===== src/rtl/instr_fetch_unit.sv =====
// Instruction fetch unit: issues IMEM reads from a PC and buffers returned
// words in a 2-entry FIFO toward decode, with redirect and flow control.
module instr_fetch_unit #(
    parameter int          ADDR_W   = 11,
    parameter int          DATA_W   = 32,
    parameter int unsigned RESET_PC = 0
) (
    input  logic              clk,
    input  logic              rst,
    input  logic              fetch_en,
    input  logic              br_valid,
    input  logic [ADDR_W-1:0] br_target,
    output logic              im_cen,
    output logic              im_wen,
    output logic              im_oen,
    output logic [ADDR_W-1:0] im_addr,
    input  logic [DATA_W-1:0] im_dataout,
    output logic              if_valid,
    input  logic              id_ready,
    output logic [DATA_W-1:0] if_instr,
    output logic [ADDR_W-1:0] if_pc,
    output logic [31:0]       fetch_cnt
);

    typedef enum logic {IDLE, RUN} state_e;

    state_e            state_q, state_d;
    logic [ADDR_W-1:0] pc_q, pc_d;
    logic              infl_q, infl_d;
    logic [ADDR_W-1:0] infl_pc_q, infl_pc_d;
    logic              rd_q, rd_d;
    logic              wr_q, wr_d;
    logic [1:0]        cnt_q, cnt_d;
    logic [31:0]       fcnt_q, fcnt_d;
    logic [DATA_W-1:0] fifo_instr_q [2];
    logic [ADDR_W-1:0] fifo_pc_q [2];

    logic       pop;
    logic       push;
    logic       issue;
    logic [2:0] occ;

    // Occupancy counts slots already promised: buffered plus in flight.
    assign pop   = (cnt_q != 2'd0) && id_ready;
    assign push  = infl_q && !br_valid;
    assign occ   = {1'b0, cnt_q} + {2'b0, infl_q} - {2'b0, pop};
    assign issue = (state_q == RUN) && fetch_en && (occ < 3'd2);

    assign im_addr  = br_valid ? br_target : pc_q;
    assign im_cen   = !issue;
    assign im_oen   = !issue;
    assign im_wen   = 1'b1;
    assign if_valid = (cnt_q != 2'd0);
    assign if_instr = fifo_instr_q[rd_q];
    assign if_pc    = fifo_pc_q[rd_q];
    assign fetch_cnt = fcnt_q;

    always_comb begin
        state_d   = state_q;
        pc_d      = pc_q;
        infl_d    = issue;
        infl_pc_d = im_addr;
        rd_d      = rd_q ^ pop;
        wr_d      = wr_q ^ push;
        cnt_d     = cnt_q + 2'(push) - 2'(pop);
        fcnt_d    = fcnt_q + 32'(pop);

        unique case (state_q)
            IDLE: if (fetch_en)  state_d = RUN;
            RUN:  if (!fetch_en) state_d = IDLE;
            default: state_d = IDLE;
        endcase

        if (issue) begin
            pc_d = im_addr + ADDR_W'(1);
        end else if (br_valid) begin
            pc_d = br_target;
        end

        // A redirect drops everything buffered after the head transfer.
        if (br_valid) begin
            rd_d  = 1'b0;
            wr_d  = 1'b0;
            cnt_d = 2'd0;
        end
    end

    always_ff @(posedge clk) begin
        if (rst) begin
            state_q   <= IDLE;
            pc_q      <= ADDR_W'(RESET_PC);
            infl_q    <= 1'b0;
            infl_pc_q <= '0;
            rd_q      <= 1'b0;
            wr_q      <= 1'b0;
            cnt_q     <= 2'd0;
            fcnt_q    <= 32'd0;
        end else begin
            state_q   <= state_d;
            pc_q      <= pc_d;
            infl_q    <= infl_d;
            infl_pc_q <= infl_pc_d;
            rd_q      <= rd_d;
            wr_q      <= wr_d;
            cnt_q     <= cnt_d;
            fcnt_q    <= fcnt_d;
        end
    end

    always_ff @(posedge clk) begin
        if (push && !rst) begin
            fifo_instr_q[wr_q] <= im_dataout;
            fifo_pc_q[wr_q]    <= infl_pc_q;
        end
    end

endmodule


===== config.mk =====
export PLATFORM = ihp-sg13g2
export DESIGN_NAME = instr_fetch_unit
export DESIGN_NICKNAME = d
export VERILOG_FILES = /design/src/rtl/instr_fetch_unit.sv
export SDC_FILE = /design/constraint.sdc
export NUM_CORES = 1
export LEC_CHECK = 0
export BUFFER_PORTS_ARGS = -buffer_cell sg13g2_buf_2
export CORE_UTILIZATION = 55
export DETAILED_ROUTE_END_ITERATION = 6
export PLACE_DENSITY_LB_ADDON = 0.25
export SLEW_MARGIN = 10
export SYNTH_ARGS = -nofsm -noshare
export SYNTH_HDL_FRONTEND = slang
export SYNTH_SLANG_ARGS = --single-unit

===== constraint.sdc =====
create_clock -name clk -period 1.3 [get_ports clk]
set_input_delay 0.065 -clock clk [delete_from_list [all_inputs] [get_ports clk]]
set_output_delay 0.065 -clock clk [all_outputs]
set_load 0.1 [all_outputs]

==> flow_summary.ini, run 1 <==
[outcome]
status = complete, but fails checks
violations = max-fanout violations

[setup_path]
startpoint = fetch_cnt[4]
cp.buffers_inverters = 1
timing.rr.start = fetch_cnt[4]
crit_arrival_ns = 1.48
worst-path-stages = 6
worst-path-max-fanout = 5
cp.required_ns = 1.54
endpoint_kind = register
r2r-end = fetch_cnt[28]
critPathKind = register to register
crit_family = simple AND/OR/NAND/NOR gates
r2r_slack_ns = 0.06
max_stage_delay_ns = 0.20
path_cells = nand3_1, nor3_2, buf_1, nand4_1, xnor2_1, nor2b_1
r2r_cells = 6
cp-endpoint = fetch_cnt[28]
slowest_stage = dfrbpq_2
worstSetupStartpointType = register

[clock_network]
cts-buffers-inserted = 49
clk_path_buf_depth = 3
cts_tree = built
cts.clk_slew.worst_paths_ns = 0.03
cts-root-buf = buf_8
htreeDepth = 5
clk_latency_ns = 0.37
clock-sinks = 146

[sta]
finClkSkew_ns = 0.0122
min_period_ns = 1.24
relSlewSlack_pct = 89.8
setup_viol = 0
finalHoldViolCount = 0
drv_fanout = 1
post-route-period-util_pct = 95.2
fmax_mhz = 808
slew_violations = 0
worst_pin_slew_ns = 0.257

[logic_synthesis]
synth_area_leader_cell = dfrbpq_1
yosysWarnings = 1
yosys.cell_count.top_type = dfrbpq_1
synth_top_area_share_pct = 59.0
synthTopCellsByCount = 146 x dfrbpq_1, 142 x mux2_1, 37 x nor2_1, 20 x nor2b_1
synth-seq-cells = 146
synthCells = 530
avgSynthCellArea_um2 = 22.9
synth.distinct_cells = 33
synthTopCellsByArea = dfrbpq_1 59%, mux2_1 21%, nor2_1 2.2%
synth-main-ff-cell = dfrbpq_1
synth_seq_area_share_pct = 59.0
synth_area_mm2 = 0.0121

[global_routing]
first_global_vias = 5447
grt_max_degree = 17
antenna_found_initial = 0
grtUsagemetal4_pct = 0.439
grt_util_all_layers_pct = 10.8
overflow = 0
use_metal2_pct = 30.1
top_usage_layer = Metal2
use_metal3_pct = 14.4
grt_pass1_wl_mm = 40.5

[floorplan]
die_y_um = 183
row_count = 38
fp.coreArea_mm2 = 0.0212
start_util_pct = 57.1
die_w_um = 183
taps = 0
ios = 138
die_area_mm2 = 0.0337

[pwr]
peakVddDrop_v = 0.0228
total_power_mw = 14.6
cellPowerDensity_mw_per_mm2 = 841
p_leak_nw = 410

[drt]
drtIter0Drc = 285
drc = 0
wl_metal4_mm = 1.07
wl_metal2_mm = 15.6
via_per_inst = 5.41
vias = 5129
first_pass_iters = 4
dr_wl_metal3_mm = 10.2
drtAntennaViolNets = 0
drt_wl_total_mm = 26.8
wl_per_cell_um = 28.3

[layout]
stdcell_area_mm2 = 0.0174
fin_nets = 983
drive_gt1_share_pct = 26.3
nFillCells = 706
syn_to_final_growth_pct = 43.3
fin_util_pct = 81.8
diodes = 0

[placement]
gp_congestion = 0.542
dp_hpwl_mm = 17.6
io_buffers = 136
dpl_cell_area_mm2 = 0.0149

[hold_path]
min_path_cells = 4
hold_class = input port to register

[run]
max_cap_violations = 0
kinds of logic after synthesis:
group | synth area share, %
AOI/OAI and AO/OA | 2.77
xor gates and xnor gates | 3.23
buffers and inverters | 3.14
DFF | 59.0
muxes | 21.3
other | 0.0599
and+or+nand+nor | 10.5
per-stage QoR:
stage          TNS (ns)  hold slack [ns]  std cells  setup slack, ns
2_1_floorplan   -0.0803            0.155        676          -0.0207
3_3_place_gp          0            0.239        830           0.0160
3_5_place_dp    -0.0519            0.243        831          -0.0400
4_1_cts               0          0.00638        932           0.0151
5_1_grt          -0.159           0.0135        948          -0.0419
6_report              0           0.0238        948           0.0626
flip-flops by register name, summed over array words and instances (netlist names):
name	cells
infl_q	1
fetch_cnt	32
infl_pc_q	11
fifo_pc_q	22
wr_q	1
fifo_instr_q	64
cnt_q	2
state_q	1
rd_q	1
pc_q	11
area by class of cell:
| cell class | instances | area [µm²] | area share, % |
|---|---|---|---|
| multi-input combinational | 342 | 4620 | 26.6 |
| timing repair buffer | 241 | 2850 | 16.4 |
| clock buffer | 50 | 1510 | 8.70 |
| clock inverter | 14 | 76.2 | 0.439 |
| inverter | 8 | 43.5 | 0.251 |
| sequential | 146 | 7200 | 41.5 |
| tie | 147 | 1070 | 6.14 |
repair_timing:
| item | 4_1_cts | 5_1_grt |
|---|---|---|
| resized for setup | 35 | 9 |
| hold endpoints to repair | 70 | 0 |
| pin swaps | 0 | 13 |
| setup buffers | 1 | 16 |
| setup endpoints to repair | 36 | 31 |
| hold buffers | 36 | 0 |
power by group:
group	switching, mW	internal (mW)
sequential	0.151	6.59
clock	1.67	3.69
combinational	1.61	0.898
total	3.43	11.2
worst reg2reg max path, stage delays in order, from the launching register on:
cell and delay [ns]:
dfrbpq_2 0.20, nand3_1 0.14, nor3_2 0.19, buf_1 0.16, nand4_1 0.17, xnor2_1 0.12
nor2b_1 0.13
worst min-delay path by stage:
stage | to | slack (ns) | start
after floorplan | state_q | 0.16 | fetch_en
after global placement | state_q | 0.24 | rst
after detailed placement | state_q | 0.24 | rst
after CTS | infl_pc_q[3] | 0.006 | br_target[3]
after global routing | infl_pc_q[4] | 0.01 | br_target[4]
final | pc_q[9] | 0.02 | br_target[9]
placed cells by master (no fill, tap or decap), drive strengths merged, types with 6 or more instances in the layout:
| cell type | count |
|---|---|
| buf | 255 |
| tiehi | 147 |
| dfrbpq | 146 |
| mux2 | 142 |
| nor2 | 38 |
| dlygate4sd3 | 36 |
| inv | 22 |
| nor2b | 20 |
| nand3 | 16 |
| a21oi | 16 |
| nand2 | 16 |
| xor2 | 14 |
| xnor2 | 13 |
| o21ai | 12 |
| or3 | 10 |
| and2 | 9 |
| nand4 | 8 |
| nor3 | 6 |
metal layers:
layer | vias up | part of all wire, %
Metal1 | 2642 | -
Metal2 | 2367 | 58
Metal3 | 120 | 38
Metal4 | 0 | 4.0
Metal5 | - | 0
Note: power is estimated with default switching activity, not from simulation.
==> inputs of run 2 (changes only) <==
--- a/config.mk
+++ b/config.mk
@@ -6,7 +6,7 @@
 export NUM_CORES = 1
 export LEC_CHECK = 0
 export BUFFER_PORTS_ARGS = -buffer_cell sg13g2_buf_2
-export CORE_UTILIZATION = 55
+export CORE_UTILIZATION = 45
 export DETAILED_ROUTE_END_ITERATION = 6
 export PLACE_DENSITY_LB_ADDON = 0.25
 export SLEW_MARGIN = 10
==> run 2 against run 1 <==
  * First-iteration DRC count shrank 22%
  * Flip-flop and latch count did not move
  * Critical path depth rose by 2
  * Worst hold slack better by 0.012 ns
  * Clock power is 1% lower
  * Total power shrank 2.2%
  * Die area up 18%
  * The run still ends with max-fanout violations unresolved
  * Global-route usage decreased by 2.9 points
  * Worst setup slack worse by 0.051 ns
  * Clock-buffer cell count up 1
==> flow_summary.ini, run 2 (synthesized netlist as in run 1, its figures left out) <==
[outcome]
status = complete, but fails checks
violations = max-fanout violations

[drt]
wl_per_cell_um = 24.5
drt_wl_total_mm = 23.2
drc = 0
drtIter0Drc = 221
first_pass_iters = 6
vias = 4805
drtAntennaViolNets = 0
via_per_inst = 5.07

[pwr]
total_power_mw = 14.3
peakVddDrop_v = 0.0162
p_leak_nw = 733
cellPowerDensity_mw_per_mm2 = 834

[sta]
finalHoldViolCount = 0
slew_violations = 0
setup_viol = 0
min_period_ns = 1.29
worst_slack_ns = 0.0116
relSlewSlack_pct = 90.5
worst_pin_slew_ns = 0.237
finClkSkew_ns = 0.00550
setup_tns_ns = 0
post-route-period-util_pct = 99.1
fmax_mhz = 776
drv_fanout = 1
rsz0062_at_grt = true

[setup_path]
cp.required_ns = 1.54
startpoint = fetch_cnt[7]
r2r_slack_ns = 0.01
worstSetupStartpointType = register
path_cells = nand3_1, nor3_1, buf_2, nand4_1, buf_2, buf_1, xnor2_1, nor2_1
critPathKind = register to register
worst-path-max-fanout = 8
crit_arrival_ns = 1.53
cp_common_cell = buf_2
max_stage_delay_ns = 0.20
timing.rr.start = fetch_cnt[7]
endpoint_kind = register
slowest_stage = dfrbpq_2

[floorplan]
taps = 0
die_w_um = 199
row_count = 43
die_area_mm2 = 0.0397
ios = 138
fp.coreArea_mm2 = 0.0266
start_util_pct = 45.6
die_y_um = 199

[placement]
io_buffers = 136
dp.cells = 833
place_ws_ns = -0.0475
dp_hpwl_mm = 17.0
gp_congestion = 0.524
dpl_cell_area_mm2 = 0.0146

[layout]
regMostFlops = fifo_instr_q
layout.cells.most_common = tiehi
drive_gt1_share_pct = 26.0
diodes = 0
final_cell_mix = 147 x tiehi, 141 x mux2_1, 120 x dfrbpq_1
finalNonFillerCells = 947
syn_to_final_growth_pct = 41.4
fin_nets = 981
nFillCells = 1236
stdcell_area_mm2 = 0.0171
largest_reg_flops = 64

[global_routing]
antenna_found_initial = 0
overflow = 0
grt_util_all_layers_pct = 7.86
first_global_vias = 5286
grt_pass1_wl_mm = 35.8
grt_max_degree = 17

[clock_network]
clk_latency_ns = 0.37
cts-buffers-inserted = 49
cts-root-buf = buf_8
cts.clk_slew.worst_paths_ns = 0.03
clock-sinks = 146
cts_tree = built
clk_path_buf_depth = 3
htreeDepth = 5

[run]
max_cap_violations = 0

[hold_path]
hold_class = input port to register
hold_start = br_target[3]
run 2: changes by cell type in the layout (fill, tap and decap cells not counted), moves of 5 or more:
cell | previous run | this run
mux2_2 | 6 | 1
buf_16 | 24 | 16
buf_1 | 49 | 44
buf_2 | 122 | 113
buf_8 | 39 | 34
mux2_1 | 136 | 141
buf_4 | 21 | 47
run 2: final timing paths:
check | end | depth (start not counted)
min | infl_pc_q[3] | 3
max | fetch_cnt[18] | 8
min reg2reg | fifo_pc_q[1][4] | 1
max reg2reg | fetch_cnt[18] | 8
run 2: worst max-delay path, delay by kind of cell, from the launching register on:
family	cells	cell delay (ns)
buffers and inverters	3	0.37
DFF	1	0.20
and+or+nand+nor	4	0.49
xor gates and xnor gates	1	0.10
run 2: metrics by stage:
step / hold WS [ns] / util (%)
global route: 0.0195 / 64.4
detailed placement: 0.247 / 54.8
floorplan: 0.155 / -
CTS: 0.00191 / 63.2
finish: 0.0357 / 64.4
global placement: 0.243 / 54.8
run 2: routing by layer:
layer	vias up	GRT usage (%)	routed length (µm)	part of all wire, %
Metal5	-	0	0	0
Metal4	0	0	163	0.70
Metal3	31	12.3	9930	43
Metal2	2139	20.0	13100	57
Metal1	2635	-	-	-
run 2: final cells by class:
cell class                 instances  area, µm²  area share (%)
sequential                       146       7200            42.0
multi-input combinational        342       4610            26.9
timing repair buffer             239       2620            15.3
clock buffer                      51       1520            8.86
tie                              147       1070            6.23
clock inverter                    14       76.2           0.445
inverter                           8       43.5           0.254
run 2: what timing repair did:
| action | 4_1_cts | 5_1_grt |
|---|---|---|
| hold endpoints to repair | 71 | 1 |
| endpoints found under the setup margin | 34 | 54 |
| hold buffers | 35 | 1 |
| setup buffers | 0 | 14 |
| gates resized for setup | 18 | 35 |
| pin swaps | 1 | 13 |
| gates cloned | 0 | 0 |
run 2: power breakdown:
group | internal (mW) | switching (mW)
combinational | 0.743 | 1.53
clock | 3.69 | 1.61
sequential | 6.59 | 0.122
==> inputs of run 3 (changes only) <==
--- a/config.mk
+++ b/config.mk
@@ -9,6 +9,7 @@
 export CORE_UTILIZATION = 45
 export DETAILED_ROUTE_END_ITERATION = 6
 export PLACE_DENSITY_LB_ADDON = 0.25
+export SETUP_SLACK_MARGIN = 0.02
 export SLEW_MARGIN = 10
 export SYNTH_ARGS = -nofsm -noshare
 export SYNTH_HDL_FRONTEND = slang
==> run 3 against run 2 <==
  * The flow finishes with violations (max-fanout violations, negative setup slack)
  * Critical path depth down 1
  * Sequential power about the same
  * Die area unchanged
  * Worst setup slack lost 0.042 ns
  * Maximum frequency decreased by 3.2%
  * Flip-flop and latch count unchanged
  * Clock skew rose by 0.00093 ns
  * Clock power about the same
  * Register-to-register slack worse by 0.04 ns
  * Clock-buffer cell count decreased by 1
  * First-iteration DRC count is 14% lower
  * Largest cell class unchanged
  * Largest power group unchanged
==> flow_summary.ini, run 3 (synthesized netlist as in run 1, its figures left out) <==
[outcome]
status = complete, but fails checks
violations = max-fanout violations, negative setup slack

[pwr]
p_leak_nw = 714
power_frac_clock_pct = 36.3
internal_power_mw = 11.3
p_sw_share_pct = 22.7
peakVddDrop_v = 0.00656
cellPowerDensity_mw_per_mm2 = 823
total_power_mw = 14.6
p_switching_mw = 3.32
p_seq_share_pct = 45.9
pwr-share-comb_pct = 17.8

[drt]
wl_metal4_um = 320
wl_metal2_mm = 13.3
first_pass_iters = 4
drc = 0
dr_wl_metal3_mm = 9.89
drtAntennaViolNets = 0
wl_per_cell_um = 24.8
drt_wl_total_mm = 23.5
drtIter0Drc = 191
via_per_inst = 5.09
maxUsedRoutingLayer = Metal4
vias = 4831

[global_routing]
antenna_found_initial = 0
grt_util_all_layers_pct = 7.96
first_global_vias = 5333
grt_max_degree = 17
overflow = 0
grt_pass1_wl_mm = 36.3

[setup_path]
cp-endpoint = fetch_cnt[25]
slowest_stage = nor3_2
r2r_cells = 7
crit_family = simple AND/OR/NAND/NOR gates
timing.rr.start = fetch_cnt[5]
worst-path-max-fanout = 7
crit_arrival_ns = 1.57
cp.buffers_inverters = 2
max_stage_delay_ns = 0.21
worst-path-stages = 7
startpoint = fetch_cnt[5]
critPathKind = register to register
worstSetupStartpointType = register
cp.required_ns = 1.54
path_cells = nand3_1, nor3_2, buf_1, nand4_1, buf_2, or3_1, a21oi_1
r2r-end = fetch_cnt[25]
endpoint_kind = register
r2r_slack_ns = -0.03

[layout]
syn_to_final_growth_pct = 46.5
diodes = 0
final_cell_mix = 147 x tiehi, 136 x mux2_1, 119 x dfrbpq_1
regMostFlops = fifo_instr_q
largest_reg_flops = 64
nFillCells = 1207
layout.cells.most_common = tiehi
fin_nets = 984
drive_gt1_share_pct = 27.1
stdcell_area_mm2 = 0.0178

[clock_network]
clock-sinks = 146
cts.clk_slew.worst_paths_ns = 0.03
clk_latency_ns = 0.37
clk_path_buf_depth = 3
cts-root-buf = buf_8
cts_tree = built
cts-buffers-inserted = 49
htreeDepth = 5

[sta]
worst_slack_ns = -0.0306
finalHoldViolCount = 0
post-route-period-util_pct = 102
relSlewSlack_pct = 88.9
slew_violations = 0
finClkSkew_ns = 0.00643
worst_pin_slew_ns = 0.277
drv_fanout = 1
fmax_mhz = 752
setup_tns_ns = -0.0616
rsz0062_at_grt = true
setup_viol = 3
min_period_ns = 1.33
whs_ns = 0.0186

[placement]
dp_hpwl_mm = 17.2
gp_congestion = 0.528
dpl_cell_area_mm2 = 0.0152
io_buffers = 136

[floorplan]
die_area_mm2 = 0.0397
die_w_um = 199
ios = 138
start_util_pct = 45.6
fp.coreArea_mm2 = 0.0266
die_y_um = 199
taps = 0
row_count = 43

[run]
max_cap_violations = 0

[hold_path]
hold_class = input port to register
run 3: changes by cell type in the layout (fill, tap and decap cells not counted), sizes merged:
cell,previous run,this run
dlygate4sd3,36,35
buf,254,257
run 3: area by class of cell:
cell class / instances / area, µm² / area share (%)
flip-flops and latches: 146 / 7200 / 40.6
clock inverters: 14 / 76.2 / 0.429
multi-input cells: 342 / 4650 / 26.2
inverters: 8 / 43.5 / 0.245
clock buffers: 50 / 1510 / 8.51
tie cells: 147 / 1070 / 6.01
repair buffers: 242 / 3210 / 18.1
run 3: timing repair:
action	CTS	global route
pin swaps	0	9
hold buffers	35	0
setup buffers	0	18
gates resized for setup	32	27
endpoints found under the hold margin	70	0
setup endpoints to repair	40	43
gates cloned	0	0
run 3: worst min-delay path by stage:
stage | start | to | slack [ns] | cells after the start
global route | br_target[6] | infl_pc_q[6] | 0.01 | 3
global placement | fetch_en | state_q | 0.24 | 2
detailed placement | fetch_en | state_q | 0.25 | 2
floorplan | fetch_en | state_q | 0.16 | 1
finish | br_target[5] | infl_pc_q[5] | 0.02 | 3
CTS | br_target[5] | infl_pc_q[5] | 0.006 | 3
run 3: routing by layer:
metal,global-route usage (%),vias up
Metal4,0.134,0
Metal3,12.3,52
Metal5,0,-
Metal2,20.3,2147
Metal1,-,2632
run 3: tightest hold or removal path, cell delays in order:
cell and delay (ns):
buf_2 0.07, mux2_1 0.13, nor2b_1 0.08
run 3: per-stage QoR:
| stage | utilization, % | worst slack [ns] | instances |
|---|---|---|---|
| after floorplan | - | -0.0207 | 676 |
| after global placement | 57.0 | -0.00629 | 832 |
| after detailed placement | 57.0 | -0.0322 | 832 |
| after CTS | 65.7 | 0.0174 | 931 |
| after global routing | 66.7 | -0.0917 | 949 |
| final | 66.7 | -0.0306 | 949 |
run 3: power groups by stage:
stage | clock network, mW | registers, mW | logic, mW
2_1_floorplan | 0 | 6.71 | 1.66
4_1_cts | 5.36 | 6.71 | 2.58
3_3_place_gp | 0 | 6.74 | 2.40
3_5_place_dp | 0 | 6.76 | 2.42
6_report | 5.30 | 6.71 | 2.60
5_1_grt | 5.59 | 6.73 | 2.70
